### src/rtl/chunked_sum_pkg.sv
// chunked_sum_pkg
//   Shared definitions for the chunked_sum block: FSM state encoding and a
//   helper that sizes counters/indices from the number of values they must hold.
//   Optional feature macro used by the block: CHUNKED_SUM_OVF_EN.
package chunked_sum_pkg;

   typedef enum logic [1:0] {
      ST_IDLE = 2'd0,
      ST_RUN  = 2'd1,
      ST_DONE = 2'd2
   } state_e;

   // Bits needed to hold the values 0..n-1 (at least one bit).
   function automatic int cnt_width(input int n);
      if (n <= 2) begin
         return 1;
      end else begin
         return $clog2(n);
      end
   endfunction

endpackage

### src/rtl/sum_slice.sv
// sum_slice
//   Combinational CHUNK-bit adder with carry in and carry out. The top reuses
//   a single instance for every slice of a multi-cycle operation.
//   Ports:
//     a_i, b_i  CHUNK-bit operand slices
//     c_i       carry into the slice LSB
//     s_o       CHUNK-bit slice sum
//     c_o       carry out of the slice MSB
//     c_msb_o   carry into the slice MSB (only with CHUNKED_SUM_OVF_EN)
module sum_slice #(
   parameter int CHUNK = 2
) (
   input  logic [CHUNK-1:0] a_i,
   input  logic [CHUNK-1:0] b_i,
   input  logic             c_i,
   output logic [CHUNK-1:0] s_o,
   output logic             c_o
`ifdef CHUNKED_SUM_OVF_EN
   ,
   output logic             c_msb_o
`endif
);

   logic [CHUNK:0] sum_full;

   // Widened add so the slice carry-out lands in the top bit.
   always_comb begin
      sum_full = {1'b0, a_i} + {1'b0, b_i} + {{CHUNK{1'b0}}, c_i};
   end

   assign s_o = sum_full[CHUNK-1:0];
   assign c_o = sum_full[CHUNK];

`ifdef CHUNKED_SUM_OVF_EN
   // Sum bit = a ^ b ^ carry-in at the MSB, so the incoming carry is recovered by XOR.
   assign c_msb_o = sum_full[CHUNK-1] ^ a_i[CHUNK-1] ^ b_i[CHUNK-1];
`endif

endmodule

### src/rtl/chunked_sum.sv
// chunked_sum
//   Multi-cycle WIDTH-bit adder/subtractor working CHUNK bits per clock, with
//   the carry held in a flop between slices. Operands arrive on a valid/ready
//   handshake, the result leaves on a valid/ready handshake; no overlap.
//   Subtraction is a + ~b + ~ci, so co=1 means "no borrow".
//   Ports:
//     clk, rst             clock, asynchronous active-high reset
//     in_valid/in_ready    operand handshake (in_ready high only in IDLE)
//     a, b, ci, sub        operands, carry/borrow-in, 0:add 1:subtract
//     out_valid/out_ready  result handshake (out_valid high only in DONE)
//     sum, co              result mod 2^WIDTH and carry-out / not-borrow
//     busy                 high in RUN or DONE
//     ovf                  signed overflow, present only with CHUNKED_SUM_OVF_EN
//   Timing: slices are added on the NSLICE edges after the accepting edge,
//   one further edge commits co/ovf and raises out_valid (NSLICE+1 edges).
module chunked_sum
   import chunked_sum_pkg::*;
#(
   parameter int WIDTH = 8,
   parameter int CHUNK = 2
) (
   input  logic             clk,
   input  logic             rst,
   input  logic             in_valid,
   output logic             in_ready,
   input  logic [WIDTH-1:0] a,
   input  logic [WIDTH-1:0] b,
   input  logic             ci,
   input  logic             sub,
   output logic             out_valid,
   input  logic             out_ready,
   output logic [WIDTH-1:0] sum,
   output logic             co,
   output logic             busy
`ifdef CHUNKED_SUM_OVF_EN
   ,
   output logic             ovf
`endif
);

   localparam int NSLICE = WIDTH / CHUNK;
   localparam int CW     = cnt_width(NSLICE + 1);
   localparam int IW     = cnt_width(WIDTH);
   localparam logic [CW-1:0] CNT_COMMIT = CW'(NSLICE);

   if ((WIDTH % CHUNK) != 0) begin : g_bad_chunk
      $error("chunked_sum: WIDTH must be a multiple of CHUNK");
   end

   state_e           state_q;
   logic [CW-1:0]    cnt_q;
   logic             carry_q;
   logic [WIDTH-1:0] a_q;
   logic [WIDTH-1:0] b_q;
   logic [WIDTH-1:0] sum_q;
   logic             co_q;
   logic             in_ready_q;
   logic             out_valid_q;
   logic             busy_q;

   logic [IW-1:0]    base;
   logic [CHUNK-1:0] a_sl;
   logic [CHUNK-1:0] b_sl;
   logic [CHUNK-1:0] slice_s;
   logic             carry_d;

`ifdef CHUNKED_SUM_OVF_EN
   logic             cmsb_d;
   logic             cmsb_q;
   logic             ovf_q;
`endif

   // Bit offset of the current slice; clamped to 0 on the commit cycle so the select stays in range.
   always_comb begin
      if (cnt_q < CNT_COMMIT) begin
         base = IW'(int'(cnt_q) * CHUNK);
      end else begin
         base = '0;
      end
      a_sl = a_q[base +: CHUNK];
      b_sl = b_q[base +: CHUNK];
   end

   sum_slice #(
      .CHUNK (CHUNK)
   ) u_slice (
      .a_i     (a_sl),
      .b_i     (b_sl),
      .c_i     (carry_q),
      .s_o     (slice_s),
      .c_o     (carry_d)
`ifdef CHUNKED_SUM_OVF_EN
      ,
      .c_msb_o (cmsb_d)
`endif
   );

   // Control FSM, operand/sum registers, carry flop, slice counter and registered outputs.
   always_ff @(posedge clk or posedge rst) begin
      if (rst) begin
         state_q     <= ST_IDLE;
         cnt_q       <= '0;
         carry_q     <= 1'b0;
         a_q         <= '0;
         b_q         <= '0;
         sum_q       <= '0;
         co_q        <= 1'b0;
         in_ready_q  <= 1'b1;
         out_valid_q <= 1'b0;
         busy_q      <= 1'b0;
`ifdef CHUNKED_SUM_OVF_EN
         cmsb_q      <= 1'b0;
         ovf_q       <= 1'b0;
`endif
      end else begin
         case (state_q)
            ST_IDLE: begin
               // in_ready_q is high throughout IDLE, so in_valid alone completes the handshake.
               if (in_valid) begin
                  a_q        <= a;
                  b_q        <= sub ? ~b : b;
                  carry_q    <= sub ? ~ci : ci;
                  cnt_q      <= '0;
                  state_q    <= ST_RUN;
                  in_ready_q <= 1'b0;
                  busy_q     <= 1'b1;
               end else begin
                  state_q    <= ST_IDLE;
               end
            end
            ST_RUN: begin
               if (cnt_q == CNT_COMMIT) begin
                  // All slices written; carry_q now holds the carry out of the MSB.
                  co_q        <= carry_q;
`ifdef CHUNKED_SUM_OVF_EN
                  ovf_q       <= cmsb_q ^ carry_q;
`endif
                  out_valid_q <= 1'b1;
                  state_q     <= ST_DONE;
               end else begin
                  sum_q[base +: CHUNK] <= slice_s;
                  carry_q              <= carry_d;
`ifdef CHUNKED_SUM_OVF_EN
                  cmsb_q               <= cmsb_d;
`endif
                  cnt_q                <= cnt_q + CW'(1);
               end
            end
            ST_DONE: begin
               if (out_ready) begin
                  out_valid_q <= 1'b0;
                  in_ready_q  <= 1'b1;
                  busy_q      <= 1'b0;
                  state_q     <= ST_IDLE;
               end else begin
                  state_q     <= ST_DONE;
               end
            end
            default: begin
               state_q     <= ST_IDLE;
               in_ready_q  <= 1'b1;
               out_valid_q <= 1'b0;
               busy_q      <= 1'b0;
            end
         endcase
      end
   end

   assign in_ready  = in_ready_q;
   assign out_valid = out_valid_q;
   assign sum       = sum_q;
   assign co        = co_q;
   assign busy      = busy_q;
`ifdef CHUNKED_SUM_OVF_EN
   assign ovf       = ovf_q;
`endif

endmodule

### config.mk
export PLATFORM = asap7
export DESIGN_NAME = chunked_sum
export DESIGN_NICKNAME = d
export VERILOG_FILES = /design/src/rtl/chunked_sum_pkg.sv /design/src/rtl/sum_slice.sv /design/src/rtl/chunked_sum.sv
export SDC_FILE = /design/constraint.sdc
export NUM_CORES = 1
export LEC_CHECK = 0
export ABC_AREA = 1
export BUFFER_PORTS_ARGS = -buffer_cell BUFx4_ASAP7_75t_R
export CAP_MARGIN = 5
export CORE_MARGIN = 0.75
export CORE_UTILIZATION = 35
export CORNER = TC
export DETAILED_ROUTE_END_ITERATION = 8
export HOLD_SLACK_MARGIN = 12.0
export PLACE_DENSITY = 0.56
export SYNTH_ARGS = -nofsm -noshare
export SYNTH_HDL_FRONTEND = slang
export SYNTH_SLANG_ARGS = --single-unit
### constraint.sdc
# times in ps, capacitances in fF
create_clock -name clk -period 480 [get_ports clk]
set_input_delay 96 -clock clk [delete_from_list [all_inputs] [get_ports clk]]
set_output_delay 96 -clock clk [all_outputs]
set_load 2 [all_outputs]
==> impl_metrics.yaml, run 1 <==
grt:
  first_global_vias: 1813
  grt_overflow: 0
  track_usage_pct: 5.530
  grt_max_degree: 29
  grt_pass1_wl_um: 788
cells_and_area:
  area_growth_pct: 25.22
  diodes: 0
  nFillCells: 439
  finalNetCount: 287
  final_cells: 328
  drive_above_1_share_pct: 24.24
pwr:
  peakVddDrop_mv: 2.736
  comb_power_share_pct: 55.5
  power_switching_uw: 225.4
  p_leak_nw: 21.67
  swShare_pct: 46.07
  p_int_uw: 263.9
  seq_power_share_pct: 35.3
  p_per_area_mw_per_mm2: 13910
  total_power_uw: 489.4
  clock_power_share_pct: 9.2
setup_path:
  cp.required_ps: 530
  ff2ff_path_depth: 9
  critPathCaptureType: "flip-flop"
  critPathKind: "flip-flop to flip-flop"
  cp_max_fo: 9
  start_kind: "flip-flop"
  worstPathArrival_ps: 496
die:
  start_util_pct: 36.50
  core_sq_um: 76.98
  num_io_pins: 34
  die_w_um: 10.46
  rows: 32
  die_area_sq_um: 109.4
  die_h_um: 10.46
clock_tree:
  cts_inserted_buffers: 5
  cts_setup_buffers: 0
  cts_num_sinks: 34
  cts_root_buf: "BUFx2"
  htree_num_levels: 2
  postCtsHoldBufs: 0
  clockBufferDepth: 2
  clk_latency_ps: 54
  clkTransAtPathRegs_ps: 37
  cts-resized-gates: 0
  cts_tree: "done"
timing:
  tightest_slew_ps: 153.2
  whs_ps: 52.90
  setup_viol: 0
  post-route-period-util_pct: 92.84
  fin_skew_ps: 5.050
  tns_ps: 0
  rsz0062_at_grt: "false"
  slew_violations: 0
  hold_violations: 0
  timing.final.crit_period_ps: 445.6
  max_freq_mhz: 2244
  relSlewSlack_pct: 52.12
routing:
  vias: 1778
  drtPass1Iterations: 3
  routed_via_density: 5.421
  drtIter0Drc: 21
  drc: 0
  ant_nets: 0
  routed_wl_um: 459
  wl_per_cell_um: 1.399
synthesis:
  synthMostInstantiatedCell: "DFFASRHQNx1"
  syn-cell-area_sq_um: 28.10
  synthTopCellsByArea: "DFFASRHQNx1 (46%), NOR2x1 (10%), AO21x1 (7.5%)"
  synth_warnings: 1
  yosysUniqueCellTypes: 26
  yosysTopAreaCell: "DFFASRHQNx1"
  postSynthCellCount: 192
  synth_seq_cells: 34
  synth-async-reset-ratio_pct: 100.0
  ys_top_cells_by_count: "DFFASRHQNx1 (34), NOR2x1 (32), AO21x1 (24), INVx1 (24), NAND2x1 (15)"
  synth_ff_type: "DFFASRHQNx1"
  ys_seq_area_share_pct: 45.87
  syn_avg_cell_area_sq_um: 0.1463
  synth_top_area_share_pct: 45.87
min_path:
  hold_class: "flip-flop to flip-flop"
  hold_path_depth: 1
job:
  cap_viol_max_count: 0
placement:
  place_congestion: 0.5457
  dp.cells: 320
  io_buffers: 33
  hpwl_um: 368.9
run_status:
  outcome: "finished, final reports clean"
==> cells by family after synthesis <==
| logic type | after synthesis | synth area share [%] |
|---|---|---|
| compound gates | 44 | 16.35 |
| buf+inv | 33 | 6.435 |
| fa+ha+maj | 2 | 1.453 |
| other cells | 1 | 0.1557 |
| flops | 34 | 45.87 |
| simple gates | 69 | 24.60 |
| xor+xnor | 9 | 5.138 |
==> layout by cell type (no fill, tap or decap), types with 4 or more instances in the layout <==
master,n
DFFASRHQNx1,34
OAI22x1,4
BUFx2,5
OAI21x1,8
NOR2x1,32
BUFx3,4
XOR2x2,6
AND3x1,6
BUFx4,33
TIEHIx1,34
NAND3x1,5
AOI21x1,5
AO21x1,24
NAND2x1,15
INVx1,24
==> worst max-delay path, stage by stage (launching register included) <==
cell         delay [ps]
DFFASRHQNx1          85
INVx2                38
NAND2x2              38
AO21x1               27
OAI22x1              17
FAx1                 36
FAx1                124
INVx1                25
AND4x2               38
NOR2x1               12
==> path summary, 6_finish.rpt <==
path                           from  endpoint  slack (ps)
min in group asynchronous       rst    b_q[6]          80
min                         carry_q        co          53
max reg2reg                cnt_q[0]    sum[3]          34
max in group asynchronous       rst    sum[3]         300
max                        cnt_q[0]    sum[3]          34
min reg2reg                 carry_q        co          53
==> power by group through the flow <==
stage	Combinational (mW)	Clock, mW	Sequential (mW)
after CTS	0.275	0.0458	0.174
after floorplan	0.229	0	0.169
after global routing	0.289	0.0480	0.176
final	0.272	0.0449	0.173
after detailed placement	0.274	0	0.177
after global placement	0.273	0	0.177
==> layout make-up <==
cell class              instances  area, sq um  area share [%]
multi-input cells             124        13.36           37.96
flip-flops and latches         34        12.89           36.63
repair buffers                 37        3.718           10.57
well taps                      64        1.866           5.305
tie cells                      34        1.487           4.227
inverters                      27        1.254           3.564
clock buffers                   5       0.3645           1.036
clock inverters                 3       0.2479          0.7045
==> per-layer routing <==
layer / part of all wire (%) / global-route usage [%] / wire [um]
M7: 0 / 0 / 0
M6: 0 / 0 / 0
M5: 2.4 / 1.417 / 11
M4: 5.4 / 1.985 / 25
M3: 48 / 10.82 / 219
M2: 44 / 12.72 / 202
==> stage by stage <==
stage	worst slack (ps)	area, sq um	util, %
CTS	32.30	35.18	45.70
global placement	45.60	34.57	44.91
detailed placement	37.60	34.57	44.91
finish	34.35	35.18	45.70
global route	14.56	35.18	45.70
floorplan	77.51	29.54	-
==> sequential cells by signal (all words and copies together) (netlist names) <==
register,count
state_q,2
cnt_q,3
sum,8
busy,1
out_valid,1
a_q,8
carry_q,1
b_q,8
co,1
in_ready,1
No activity file was read; power rests on OpenSTA's default activity.
==> run 2: changes to the inputs <==
--- a/config.mk
+++ b/config.mk
@@ -11,6 +11,7 @@
 export CORE_MARGIN = 0.75
 export CORE_UTILIZATION = 35
 export CORNER = TC
+export CTS_BUF_LIST = BUFx4_ASAP7_75t_R
 export DETAILED_ROUTE_END_ITERATION = 8
 export HOLD_SLACK_MARGIN = 12.0
 export PLACE_DENSITY = 0.56
==> run 2 against run 1 <==
  * Critical path depth stayed put
  * Register-to-register slack better by 3 ps
  * Flip-flop and latch count stayed put
  * Wire length is 0.44% lower
  * Final cell count stayed put
  * Largest cell class unchanged
==> impl_metrics.yaml, run 2 (same netlist as run 1, synthesis figures left out) <==
cells_and_area:
  drive_above_1_share_pct: 24.24
  area_growth_pct: 25.74
  nFillCells: 435
  finalNetCount: 287
  mostFrequentLayoutCells: "BUFx4 (38), DFFASRHQNx1 (34), TIEHIx1 (34), NOR2x1 (32)"
  regArea_sq_um: 12.89
  multiInputGateArea_sq_um: 13.36
  final_common_cell: "BUFx4"
  diodes: 0
routing:
  drc: 0
  drtIter0Drc: 16
  drtPass1Iterations: 3
  routed_wl_um: 457
  vias: 1777
  routed_via_density: 5.418
  wl_per_cell_um: 1.393
  ant_nets: 0
clock_tree:
  clkTransAtPathRegs_ps: 24
  cts_tree: "done"
  htree_num_levels: 2
  postCtsHoldBufs: 0
  cts-resized-gates: 0
  cts_inserted_buffers: 5
  cts_setup_buffers: 0
  cts_num_sinks: 34
  clockBufferDepth: 2
  cts_root_buf: "BUFx4"
  clk_latency_ps: 56
placement:
  io_buffers: 33
  hpwl_um: 368.9
  place_congestion: 0.5457
grt:
  grt_overflow: 0
  first_global_vias: 1804
  use_m2_pct: 12.75
  grt_use_m4_pct: 1.874
  grt_pass1_wl_um: 790
  m3_usage_pct: 10.82
  busiest_layer: "M2"
  grt_max_degree: 29
  track_usage_pct: 5.517
timing:
  hold_violations: 0
  timing.final.crit_period_ps: 443.1
  rsz0062_at_grt: "false"
  setup_viol: 0
  slew_violations: 0
  post-route-period-util_pct: 92.30
  tightest_slew_ps: 153.2
  whs_ps: 54.43
  fin_skew_ps: 3.239
  relSlewSlack_pct: 52.11
  max_freq_mhz: 2257
  tns_ps: 0
min_path:
  hold_class: "flip-flop to flip-flop"
die:
  die_h_um: 10.46
  die_area_sq_um: 109.4
  rows: 32
  die_w_um: 10.46
  num_io_pins: 34
  start_util_pct: 36.50
  core_sq_um: 76.98
pwr:
  peakVddDrop_mv: 2.770
  p_per_area_mw_per_mm2: 14100
  p_leak_nw: 21.93
setup_path:
  critPathKind: "flip-flop to flip-flop"
  critPathCaptureType: "flip-flop"
  start_kind: "flip-flop"
  cp_max_fo: 9
  worstPathArrival_ps: 494
  cp.required_ps: 531
job:
  cap_viol_max_count: 0
run_status:
  outcome: "finished, final reports clean"
## run 2: cell count changes in the layout (fill, tap and decap cells not counted)
cell   change
BUFx4      +5
BUFx2      -5
## run 2: where the power goes
group | leakage, nW | internal (mW) | switching, mW
Combinational | 15.3 | 0.111 | 0.160
Clock | 0.878 | 0.0217 | 0.0313
Sequential | 5.80 | 0.139 | 0.0339
## run 2: final timing paths
kind | from | to | slack, ps | cells after the start
worst max-delay path | cnt_q[0] | sum[3] | 37 | 9
worst min-delay path | carry_q | co | 54 | 1
worst max register to register | cnt_q[0] | sum[3] | 37 | 9
worst min register to register | carry_q | co | 54 | 1
max in group asynchronous | rst | sum[3] | 303 | 3
min in group asynchronous | rst | b_q[6] | 79 | 2
## run 2: final cells by class
class	count	area share, %
well taps	64	5.283
clock buffers	5	1.444
repair buffers	37	10.52
tie cells	34	4.210
flip-flops and latches	34	36.48
multi-input cells	124	37.80
inverters	27	3.549
clock inverters	3	0.7016
## run 2: through the flow
step / setup WS, ps / cell area, sq um / util, % / instances / power [mW]
2_1_floorplan: 77.51 / 29.54 / - / 225 / 0.3984
3_3_place_gp: 45.60 / 34.57 / 44.91 / 320 / 0.4504
3_5_place_dp: 37.60 / 34.57 / 44.91 / 320 / 0.4511
4_1_cts: 34.73 / 35.33 / 45.89 / 328 / 0.5030
5_1_grt: 17.04 / 35.33 / 45.89 / 328 / 0.5221
6_report: 36.94 / 35.33 / 45.89 / 328 / 0.4981
## run 2: metal layers
layer	wire length, um	up-vias	share of wire, %
M1	-	715	-
M2	202	967	44
M3	219	75	48
M4	24	20	5.3
M5	11	0	2.4
M6	0	0	0
M7	0	-	0
## run 2: worst max-delay path, cell delays in order (launching register included)
cell and delay [ps]:
DFFASRHQNx1 82, INVx2 38, NAND2x2 38, AO21x1 27, OAI22x1 17, FAx1 36, FAx1 124, INVx1 25
AND4x2 38, NOR2x1 12
==> run 3: changes to the inputs <==
==> config.mk (replaced) <==
export PLATFORM = asap7
export DESIGN_NAME = chunked_sum
export DESIGN_NICKNAME = d
export VERILOG_FILES = /design/src/rtl/chunked_sum_pkg.sv /design/src/rtl/sum_slice.sv /design/src/rtl/chunked_sum.sv
export SDC_FILE = /design/constraint.sdc
export NUM_CORES = 1
export LEC_CHECK = 0
export CAP_MARGIN = 5
export CORE_MARGIN = 0.75
export CORE_UTILIZATION = 50
export CORNER = TC
export CTS_BUF_LIST = BUFx4_ASAP7_75t_R
export DETAILED_ROUTE_END_ITERATION = 8
export DONT_BUFFER_PORTS = 1
export HOLD_SLACK_MARGIN = 12.0
export PLACE_DENSITY = 0.69
export SYNTH_ARGS = -nofsm -noshare
export SYNTH_HDL_FRONTEND = slang
export SYNTH_SLANG_ARGS = --single-unit
==> run 3 against run 2 <==
  * Non-clock buffer count fell by 34
  * Combinational power fell by 5%
  * Global-route usage rose by 2.1 points
  * Highest routed layer unchanged
  * Sequential power rose by 4%
==> impl_metrics.yaml, run 3 <==
run_status:
  outcome: "finished, final reports clean"
cells_and_area:
  mostFrequentLayoutCells: "DFFASRHQNx1 (34), TIEHIx1 (34), NAND2x1 (25), OA21x2 (25), INVx1 (23)"
  area_growth_pct: 10.14
  nFillCells: 295
  finalNetCount: 239
  diodes: 0
  drive_above_1_share_pct: 26.51
pwr:
  p_leak_nw: 17.48
  p_per_area_mw_per_mm2: 16250
  peakVddDrop_mv: 3.781
synthesis:
  ys_top_cells_by_count: "DFFASRHQNx1 (34), NAND2x1 (25), OA21x2 (25)"
  synth_ff_type: "DFFASRHQNx1"
  syn_avg_cell_area_sq_um: 0.1493
  synthTopCellsByArea: "DFFASRHQNx1 (47%), OA21x2 (9.4%), NAND2x1 (8.0%)"
  synth_seq_cells: 34
  synth_warnings: 1
  syn-cell-area_sq_um: 27.18
  synth-async-reset-ratio_pct: 100.0
  synthMostInstantiatedCell: "DFFASRHQNx1"
  ys_seq_area_share_pct: 47.42
  yosysTopAreaCell: "DFFASRHQNx1"
  yosysUniqueCellTypes: 31
  synth_top_area_share_pct: 47.42
  postSynthCellCount: 182
clock_tree:
  cts_setup_buffers: 0
  cts_tree: "done"
  clockBufferDepth: 2
  cts-resized-gates: 0
  htree_num_levels: 2
  clkTransAtPathRegs_ps: 22
  clk_latency_ps: 55
  cts_root_buf: "BUFx4"
  postCtsHoldBufs: 0
  cts_num_sinks: 34
  cts_inserted_buffers: 5
grt:
  grt_use_m4_pct: 2.965
  track_usage_pct: 7.615
  busiest_layer: "M2"
  use_m2_pct: 15.86
  grt_overflow: 0
  first_global_vias: 1678
  m3_usage_pct: 15.41
  grt_max_degree: 29
  grt_pass1_wl_um: 749
die:
  num_io_pins: 34
  die_h_um: 8.872
  die_w_um: 8.872
  die_area_sq_um: 78.71
  core_sq_um: 53.54
  start_util_pct: 50.76
  rows: 27
setup_path:
  critPathKind: "flip-flop to flip-flop"
  cp_cell_sequence: "NAND2x1 > OAI22x1 > AO22x1 > FAx1 > FAx1 > AND5x1 > AO21x1"
  crit_slowest_cell: "DFFASRHQNx1"
  crit_family: "adder cells"
  cpMostUsedCell: "FAx1"
  start_kind: "flip-flop"
  worstPathArrival_ps: 437
  cp.required_ps: 517
  critPathMaxStageDelay_ps: 87
  cp_max_fo: 7
  critPathCaptureType: "flip-flop"
  critPathBufInv: 0
min_path:
  hold_class: "input pin to flip-flop"
job:
  cap_viol_max_count: 0
routing:
  vias: 1692
  routed_wl_um: 440
  routed_via_density: 6.290
  wl_per_cell_um: 1.636
  drtPass1Iterations: 2
  drc: 0
  ant_nets: 0
  drtIter0Drc: 13
timing:
  rsz0062_at_grt: "false"
  timing.final.crit_period_ps: 399.7
  hold_violations: 0
  tns_ps: 0
  fin_skew_ps: 4.261
  max_freq_mhz: 2502
  tightest_slew_ps: 235.4
  whs_ps: 44.41
  slew_violations: 0
  setup_viol: 0
  post-route-period-util_pct: 83.27
  relSlewSlack_pct: 26.44
placement:
  place_congestion: 0.5299
  hpwl_um: 339
  io_buffers: 0
==> run 3: cell types whose count changed in the layout (fill, tap and decap cells not counted), moves of 5 or more <==
| cell | before | now |
|---|---|---|
| NOR2x1 | 32 | 5 |
| BUFx4 | 38 | 5 |
| OAI21x1 | 8 | 2 |
| OA21x2 | 1 | 25 |
| AND2x2 | 0 | 5 |
| NAND3x1 | 5 | 0 |
| NAND2x1 | 15 | 25 |
| AO21x1 | 24 | 12 |
==> run 3: where the power goes <==
part / switching (mW) / total, mW / internal, mW
clock network: 0.0267 / 0.0466 / 0.0199
logic: 0.136 / 0.259 / 0.124
registers: 0.0339 / 0.180 / 0.147
==> run 3: layer usage <==
layer  wire [um]  vias to the layer above
M1             -                      619
M2           158                      962
M3           226                       88
M4            31                       23
M5            23                        0
M6             0                        0
M7             0                        -
==> run 3: stage by stage <==
stage | instance area [sq um] | power, mW | util, % | cells | setup slack [ps]
final | 29.93 | 0.4865 | 55.91 | 269 | 80.30
after detailed placement | 29.31 | 0.4435 | 54.74 | 262 | 84.64
after floorplan | 28.62 | 0.4262 | - | 215 | 96.09
after global routing | 29.93 | 0.5089 | 55.91 | 269 | 61.67
after CTS | 29.93 | 0.4892 | 55.91 | 269 | 80.39
after global placement | 29.31 | 0.4393 | 54.74 | 262 | 94.97
==> run 3: path summary, 6_finish.rpt <==
| path | endpoint | from | cells after the start | slack, ps |
|---|---|---|---|---|
| worst max-delay path | sum[3] | cnt_q[1] | 7 | 80 |
| worst min-delay path | a_q[2] | a[2] | 1 | 44 |
| worst max register to register | sum[3] | cnt_q[1] | 7 | 80 |
| worst min register to register | out_valid | out_valid | 1 | 58 |
| max in group asynchronous | sum[3] | rst | 2 | 321 |
| min in group asynchronous | carry_q | rst | 1 | 64 |
==> run 3: cell type report <==
cell class / count / area [sq um] / area share (%)
inverter: 25 / 1.152 / 3.848
timing repair buffer: 3 / 0.2624 / 0.8768
clock inverter: 2 / 0.1166 / 0.3897
clock buffer: 5 / 0.5103 / 1.705
sequential: 34 / 12.89 / 43.06
tie: 34 / 1.487 / 4.968
multi-input combinational: 112 / 11.94 / 39.89
tap: 54 / 1.575 / 5.261
==> run 3: cell families (layout without fill, tap and decap cells) <==
kind of cell | after synthesis | in the layout | synth area share, %
other | 1 | 34 | 0.1609
buffers and inverters | 35 | 35 | 8.476
and+or+nand+nor | 49 | 49 | 16.26
adders and majority gates | 2 | 2 | 1.502
AOI/OAI and AO/OA | 52 | 52 | 20.87
DFF | 34 | 34 | 47.42
xor gates and xnor gates | 9 | 9 | 5.311
